## src/rtl/cache_port_arbiter.sv

```systemverilog
`default_nettype none
// ============================================================================
// Module      : cache_port_arbiter
// Description : Shares one cache controller request port between an
//               instruction-fetch requester (A) and a data load/store
//               requester (B). Round-robin grant, one transaction in flight,
//               registered handshake towards the cache, response routed back
//               to the winner, and a timeout abort for hung transactions.
//
// Ports       : clk, rst_n                 clock / async active-low reset
//               a_req/op/addr/wdata        requester A command (held to gnt)
//               a_gnt, a_done, a_rdata,    A grant pulse, completion pulse,
//               a_err                      read data and timeout flag
//               b_*                        same set for requester B
//               c_req/op/addr/wdata        latched command to the cache
//               c_ready, c_done, c_rdata   cache accept / complete / data
//
// Revision    : 1.0 - initial release
// ============================================================================
module cache_port_arbiter #(
    parameter int ADDR_W  = 32,
    parameter int DATA_W  = 32,
    parameter int TIMEOUT = 64
) (
    input  logic              clk,
    input  logic              rst_n,

    input  logic              a_req,
    input  logic              a_op,
    input  logic [ADDR_W-1:0] a_addr,
    input  logic [DATA_W-1:0] a_wdata,
    output logic              a_gnt,
    output logic              a_done,
    output logic [DATA_W-1:0] a_rdata,
    output logic              a_err,

    input  logic              b_req,
    input  logic              b_op,
    input  logic [ADDR_W-1:0] b_addr,
    input  logic [DATA_W-1:0] b_wdata,
    output logic              b_gnt,
    output logic              b_done,
    output logic [DATA_W-1:0] b_rdata,
    output logic              b_err,

    output logic              c_req,
    output logic              c_op,
    output logic [ADDR_W-1:0] c_addr,
    output logic [DATA_W-1:0] c_wdata,
    input  logic              c_ready,
    input  logic              c_done,
    input  logic [DATA_W-1:0] c_rdata
);

    localparam int CNT_W = $clog2(TIMEOUT + 1);

    localparam logic [1:0] C_IDLE  = 2'd0;
    localparam logic [1:0] C_ISSUE = 2'd1;
    localparam logic [1:0] C_WAIT  = 2'd2;

    // Counter value in the last cycle a transaction may still complete.
    localparam logic [CNT_W-1:0] C_CNT_LAST = CNT_W'(TIMEOUT - 1);

    logic [1:0]       r_state;
    logic [1:0]       w_state_nxt;
    logic             r_rr;        // 1: B preferred on contention
    logic             r_owner;     // 1: B owns the in-flight transaction
    logic [CNT_W-1:0] r_cnt;

    logic             w_start;
    logic             w_pick_b;
    logic             w_busy;
    logic             w_done_ok;
    logic             w_timeout;
    logic             w_finish;

    logic             w_rr_nxt;
    logic             w_owner_nxt;
    logic [CNT_W-1:0] w_cnt_nxt;
    logic             w_a_gnt_nxt;
    logic             w_b_gnt_nxt;
    logic             w_a_done_nxt;
    logic             w_b_done_nxt;
    logic             w_a_err_nxt;
    logic             w_b_err_nxt;
    logic [DATA_W-1:0] w_a_rdata_nxt;
    logic [DATA_W-1:0] w_b_rdata_nxt;
    logic             w_c_req_nxt;
    logic             w_c_op_nxt;
    logic [ADDR_W-1:0] w_c_addr_nxt;
    logic [DATA_W-1:0] w_c_wdata_nxt;
    logic [DATA_W-1:0] w_fin_rdata;
    logic              w_fin_keep;

    // ------------------------------------------------------------------
    // Arbitration and completion decode
    // ------------------------------------------------------------------
    assign w_start   = (r_state == C_IDLE) && (a_req || b_req);
    // B wins when it is alone, or when both ask and B holds the priority.
    assign w_pick_b  = b_req && (!a_req || r_rr);
    assign w_busy    = (r_state == C_ISSUE) || (r_state == C_WAIT);
    // An accept and completion in the same ISSUE cycle finishes directly.
    assign w_done_ok = ((r_state == C_ISSUE) && c_ready && c_done) ||
                       ((r_state == C_WAIT) && c_done);
    // A real completion on the terminal count takes precedence.
    assign w_timeout = w_busy && !w_done_ok && (r_cnt == C_CNT_LAST);
    assign w_finish  = w_done_ok || w_timeout;

    // Read data handed back on completion; writes leave rdata untouched.
    assign w_fin_keep  = !w_timeout && c_op;
    assign w_fin_rdata = w_timeout ? '0 : c_rdata;

    // ------------------------------------------------------------------
    // FSM: state register
    // ------------------------------------------------------------------
    always_ff @(posedge clk or negedge rst_n) begin
        if (!rst_n) begin
            r_state <= C_IDLE;
        end else begin
            r_state <= w_state_nxt;
        end
    end

    // ------------------------------------------------------------------
    // FSM: next state
    // ------------------------------------------------------------------
    always_comb begin
        w_state_nxt = r_state;
        case (r_state)
            C_IDLE:  if (w_start) w_state_nxt = C_ISSUE;
            C_ISSUE: begin
                if (w_finish)     w_state_nxt = C_IDLE;
                else if (c_ready) w_state_nxt = C_WAIT;
            end
            C_WAIT:  if (w_finish) w_state_nxt = C_IDLE;
            default: w_state_nxt = C_IDLE;
        endcase
    end

    // ------------------------------------------------------------------
    // FSM: outputs (next values of the registered outputs and datapath)
    // ------------------------------------------------------------------
    always_comb begin
        w_rr_nxt      = r_rr;
        w_owner_nxt   = r_owner;
        w_cnt_nxt     = r_cnt;
        w_a_gnt_nxt   = 1'b0;
        w_b_gnt_nxt   = 1'b0;
        w_a_done_nxt  = 1'b0;
        w_b_done_nxt  = 1'b0;
        w_a_err_nxt   = 1'b0;
        w_b_err_nxt   = 1'b0;
        w_a_rdata_nxt = a_rdata;
        w_b_rdata_nxt = b_rdata;
        w_c_req_nxt   = c_req;
        w_c_op_nxt    = c_op;
        w_c_addr_nxt  = c_addr;
        w_c_wdata_nxt = c_wdata;

        case (r_state)
            C_IDLE: begin
                if (w_start) begin
                    w_owner_nxt   = w_pick_b;
                    w_rr_nxt      = ~w_pick_b;   // loser gets priority next
                    w_cnt_nxt     = '0;
                    w_c_req_nxt   = 1'b1;
                    w_a_gnt_nxt   = ~w_pick_b;
                    w_b_gnt_nxt   = w_pick_b;
                    w_c_op_nxt    = w_pick_b ? b_op    : a_op;
                    w_c_addr_nxt  = w_pick_b ? b_addr  : a_addr;
                    w_c_wdata_nxt = w_pick_b ? b_wdata : a_wdata;
                end
            end
            C_ISSUE, C_WAIT: begin
                if (w_finish) begin
                    w_c_req_nxt = 1'b0;
                    w_cnt_nxt   = '0;
                    if (r_owner) begin
                        w_b_done_nxt = 1'b1;
                        w_b_err_nxt  = w_timeout;
                        if (!w_fin_keep) w_b_rdata_nxt = w_fin_rdata;
                    end else begin
                        w_a_done_nxt = 1'b1;
                        w_a_err_nxt  = w_timeout;
                        if (!w_fin_keep) w_a_rdata_nxt = w_fin_rdata;
                    end
                end else begin
                    w_cnt_nxt = r_cnt + CNT_W'(1);
                    if ((r_state == C_ISSUE) && c_ready) w_c_req_nxt = 1'b0;
                end
            end
            default: ;
        endcase
    end

    // ------------------------------------------------------------------
    // Output and datapath registers
    // ------------------------------------------------------------------
    always_ff @(posedge clk or negedge rst_n) begin
        if (!rst_n) begin
            r_rr    <= 1'b0;
            r_owner <= 1'b0;
            r_cnt   <= '0;
            a_gnt   <= 1'b0;
            b_gnt   <= 1'b0;
            a_done  <= 1'b0;
            b_done  <= 1'b0;
            a_err   <= 1'b0;
            b_err   <= 1'b0;
            a_rdata <= '0;
            b_rdata <= '0;
            c_req   <= 1'b0;
            c_op    <= 1'b0;
            c_addr  <= '0;
            c_wdata <= '0;
        end else begin
            r_rr    <= w_rr_nxt;
            r_owner <= w_owner_nxt;
            r_cnt   <= w_cnt_nxt;
            a_gnt   <= w_a_gnt_nxt;
            b_gnt   <= w_b_gnt_nxt;
            a_done  <= w_a_done_nxt;
            b_done  <= w_b_done_nxt;
            a_err   <= w_a_err_nxt;
            b_err   <= w_b_err_nxt;
            a_rdata <= w_a_rdata_nxt;
            b_rdata <= w_b_rdata_nxt;
            c_req   <= w_c_req_nxt;
            c_op    <= w_c_op_nxt;
            c_addr  <= w_c_addr_nxt;
            c_wdata <= w_c_wdata_nxt;
        end
    end

endmodule
`default_nettype wire

```

## config.mk

```make
export PLATFORM = ihp-sg13g2
export DESIGN_NAME = cache_port_arbiter
export DESIGN_NICKNAME = d
export VERILOG_FILES = /design/src/rtl/cache_port_arbiter.sv
export SDC_FILE = /design/constraint.sdc
export NUM_CORES = 1
export LEC_CHECK = 0
export BUFFER_PORTS_ARGS = -buffer_cell sg13g2_buf_2
export CORE_MARGIN = 20
export CORE_UTILIZATION = 50
export CTS_CLUSTER_DIAMETER = 80
export DETAILED_ROUTE_END_ITERATION = 8
export HOLD_SLACK_MARGIN = 0.1
export PLACE_DENSITY = 0.85
export SKIP_CTS_REPAIR_TIMING = 1
export SLEW_MARGIN = 25
export SYNTH_ARGS = -nofsm -noshare
export SYNTH_HDL_FRONTEND = slang
export SYNTH_SLANG_ARGS = --single-unit
export TNS_END_PERCENT = 50
```

## constraint.sdc

```tcl
create_clock -name clk -period 1.7 [get_ports clk]
set_clock_uncertainty 0.1 [all_clocks]
set_input_delay 0.51 -clock clk [delete_from_list [all_inputs] [get_ports clk]]
set_output_delay 0.51 -clock clk [all_outputs]
set_load 0.02 [all_outputs]
```

==> flow_metrics.tcl <==
set metrics [dict create \
    status "finished, violations left" \
    violations "max-fanout violations" \
    ff2ff_path_depth 6 \
    start_util_pct 51.7 \
    clock_sinks 147 \
    r2r-end "b_rdata[9]$_DFFE_PN0P_" \
    io_pins 304 \
    period_share_pct 87.9 \
    h-tree-depth 5 \
    rows 42 \
    wl_metal3_um 18900 \
    drcViolationCount 0 \
    end_kind "flop" \
    grt_pass1_wl_um 54700 \
    n_tap_cell 0 \
    crit_slowest_cell "dfrbpq_1" \
    finalMaxSlewViolations 0 \
    path_clk_slew_ns 0.03 \
    die_area_sq_um 41600 \
    portBuffers 303 \
    synth_nets 1031 \
    rsz0062_at_grt "false" \
    hold_viol 0 \
    clockBufferDepth 3 \
    ys_seq_area_share_pct 53.6 \
    syn_area_sq_um 13400 \
    wl_metal4_um 1320 \
    dp_hpwl_um 29400 \
    worstSetupPathDepth 6 \
    vias 7561 \
    worst-path-max-fanout 8 \
    gr-total-overflow 0 \
    slew_headroom_pct 87.5 \
    synthDistinctLibCells 23 \
    area_growth_pct 35.3 \
    layout_commonest_cell "buf_2" \
    finalCriticalPeriod_ns 1.49 \
    die_h_um 204 \
    max_freq_mhz 669 \
    hp-class "flop to flop" \
    yosys_register_bits 147 \
    cts_tree "built" \
    num-nets-final 1456 \
    wl_per_cell_um 28.3 \
    track_usage_pct 11.5 \
    drive_gt1_share_pct 29.2 \
    critPathRequiredTime_ns 1.85 \
    drv_fanout 1 \
    final_util_pct 70.0 \
    numCtsBuffers 49 \
    cp_slowest_stage_delay_ns 0.24 \
    finalSetupViolCount 0 \
    start_kind "flop" \
    crit_family "simple AND/OR/NAND/NOR gates" \
    tightest_slew_ns 0.314 \
    wirelength_um 36800 \
    routabilityCongestion 0.679 \
    reg2reg_slack_ns 0.21 \
    diodes 0 \
    critPathLaunch "r_cnt[0]$_DFFE_PN0P_" \
    clkLatencyLatePin_ns 0.37 \
    leakagePower_nw 639 \
    crit_arrival_ns 1.64 \
    die_x_um 204 \
    syn_area_per_cell_sq_um 15.6 \
    r2r-start "r_cnt[0]$_DFFE_PN0P_" \
    dr.pass1.iters 5 \
    antenna_found_initial 0 \
    worstSetupPathType "flop to flop" \
    most-common-layout-cells "buf_2 (319), dfrbpq_1 (147), nand2_1 (131)" \
    cts-root-buf "buf_8" \
    postSynthCellCount 863 \
    vias_per_cell 5.82 \
    p_per_area_nw_per_um2 873 \
    placed_area_sq_um 16600 \
    drt-metal2-wl_um 16600 \
    grt_pass1_vias 7645 \
    crit_chain "and3_1 -> nand4_1 -> o21ai_1 -> buf_2 -> buf_1 -> o21ai_1" \
    grt_max_degree 17 \
    path_common_cell "o21ai_1" \
    core_area_sq_um 26000 \
    yosysWarnings 1 \
    drtAntennaViolNets 0 \
    crit_buf_inv 2 \
    hold_path_depth 1 \
    setup-tns-final_ns 0 \
    stdcell_area_sq_um 18200 \
    maxCapViolCount 0 \
    endpoint "b_rdata[9]$_DFFE_PN0P_" \
    drt_iter0_markers 455 \
    irDropWorstVdd_uv 16800 \
]
-- cell usage after synthesis --
master	number	area, sq um
dfrbpq_1	147	7200
and3_1	3	38.1
nand3b_1	34	432
nand2_1	131	951
nand2b_1	5	45.4
buf_8	10	236
mux2_1	6	109
nor2b_1	3	27.2
and2_1	8	72.6
buf_2	24	218
a221oi_1	1	14.5
a21oi_1	99	898
o21ai_1	72	653
nand3_1	126	1140
buf_1	34	247
nor4_1	3	32.7
nor3_1	4	36.3
buf_4	6	87.1
a21o_1	8	102
a22oi_1	2	21.7
nand4_1	1	10.9
inv_1	68	370
nor2_1	68	494
-- registers in the layout, summed over array words and instances, names as in the netlist, 2 cells and up --
| register | flops |
|---|---|
| c_addr | 32 |
| a_rdata | 32 |
| b_rdata | 32 |
| r_cnt | 7 |
| r_state | 2 |
| c_wdata | 32 |
-- cell type report --
class | instances | area, sq um
fillers | 1177 | 7800
clock inverters | 13 | 70.8
inverters | 68 | 370
flip-flops and latches | 147 | 7200
repair buffers | 448 | 3960
clock buffers | 49 | 1500
multi-input cells | 574 | 5080
-- per-stage QoR --
stage / total power, W / setup WS, ns / std cells / hold WS, ns
2_1_floorplan: 0.00978 / 0.262 / 863 / 0.154
3_3_place_gp: 0.0116 / 0.149 / 1237 / 0.166
3_5_place_dp: 0.0118 / 0.111 / 1237 / 0.166
4_1_cts: 0.0159 / 0.219 / 1299 / 0.174
5_1_grt: 0.0166 / 0.0966 / 1299 / 0.177
6_report: 0.0159 / 0.205 / 1299 / 0.173
-- cell families after synthesis --
| family | count (synthesis) | synth area share, % |
|---|---|---|
| AO/OA/AOI/OAI | 182 | 12.6 |
| multiplexers | 6 | 0.810 |
| buffers and inverters | 142 | 8.61 |
| AND/OR/NAND/NOR | 386 | 24.4 |
| flip-flops | 147 | 53.6 |
-- worst register-to-register path, stage by stage, from the launching register on --
cell and delay [ns]:
dfrbpq_1 0.24, and3_1 0.22, nand4_1 0.18, o21ai_1 0.18, buf_2 0.16, buf_1 0.20
o21ai_1 0.09
-- how the worst min path moves through the flow --
stage | from | to | slack, ns
6_report | r_cnt[6]$_DFFE_PN0P_ | r_cnt[6]$_DFFE_PN0P_ | 0.17
5_1_grt | r_cnt[6]$_DFFE_PN0P_ | r_cnt[6]$_DFFE_PN0P_ | 0.18
4_1_cts | r_cnt[6]$_DFFE_PN0P_ | r_cnt[6]$_DFFE_PN0P_ | 0.17
3_5_place_dp | r_cnt[6]$_DFFE_PN0P_ | r_cnt[6]$_DFFE_PN0P_ | 0.17
3_3_place_gp | r_cnt[6]$_DFFE_PN0P_ | r_cnt[6]$_DFFE_PN0P_ | 0.17
2_1_floorplan | r_cnt[6]$_DFFE_PN0P_ | r_cnt[6]$_DFFE_PN0P_ | 0.15
-- where the power goes --
| part | switching [W] | internal, W | total, W |
|---|---|---|---|
| Sequential | 0.000492 | 0.00632 | 0.00681 |
| Combinational | 0.00306 | 0.00196 | 0.00502 |
| Clock | 0.00123 | 0.00281 | 0.00404 |
| Total | 0.00478 | 0.0111 | 0.0159 |
-- per-layer routing --
layer	share of wire [%]	vias to the layer above	track usage [%]
Metal2	45	3413	25.3
Metal4	3.6	11	0
Metal3	51	286	21.2
Metal1	-	3851	-
Metal5	0.11	-	0
No activity file was read; power rests on OpenSTA's default activity.
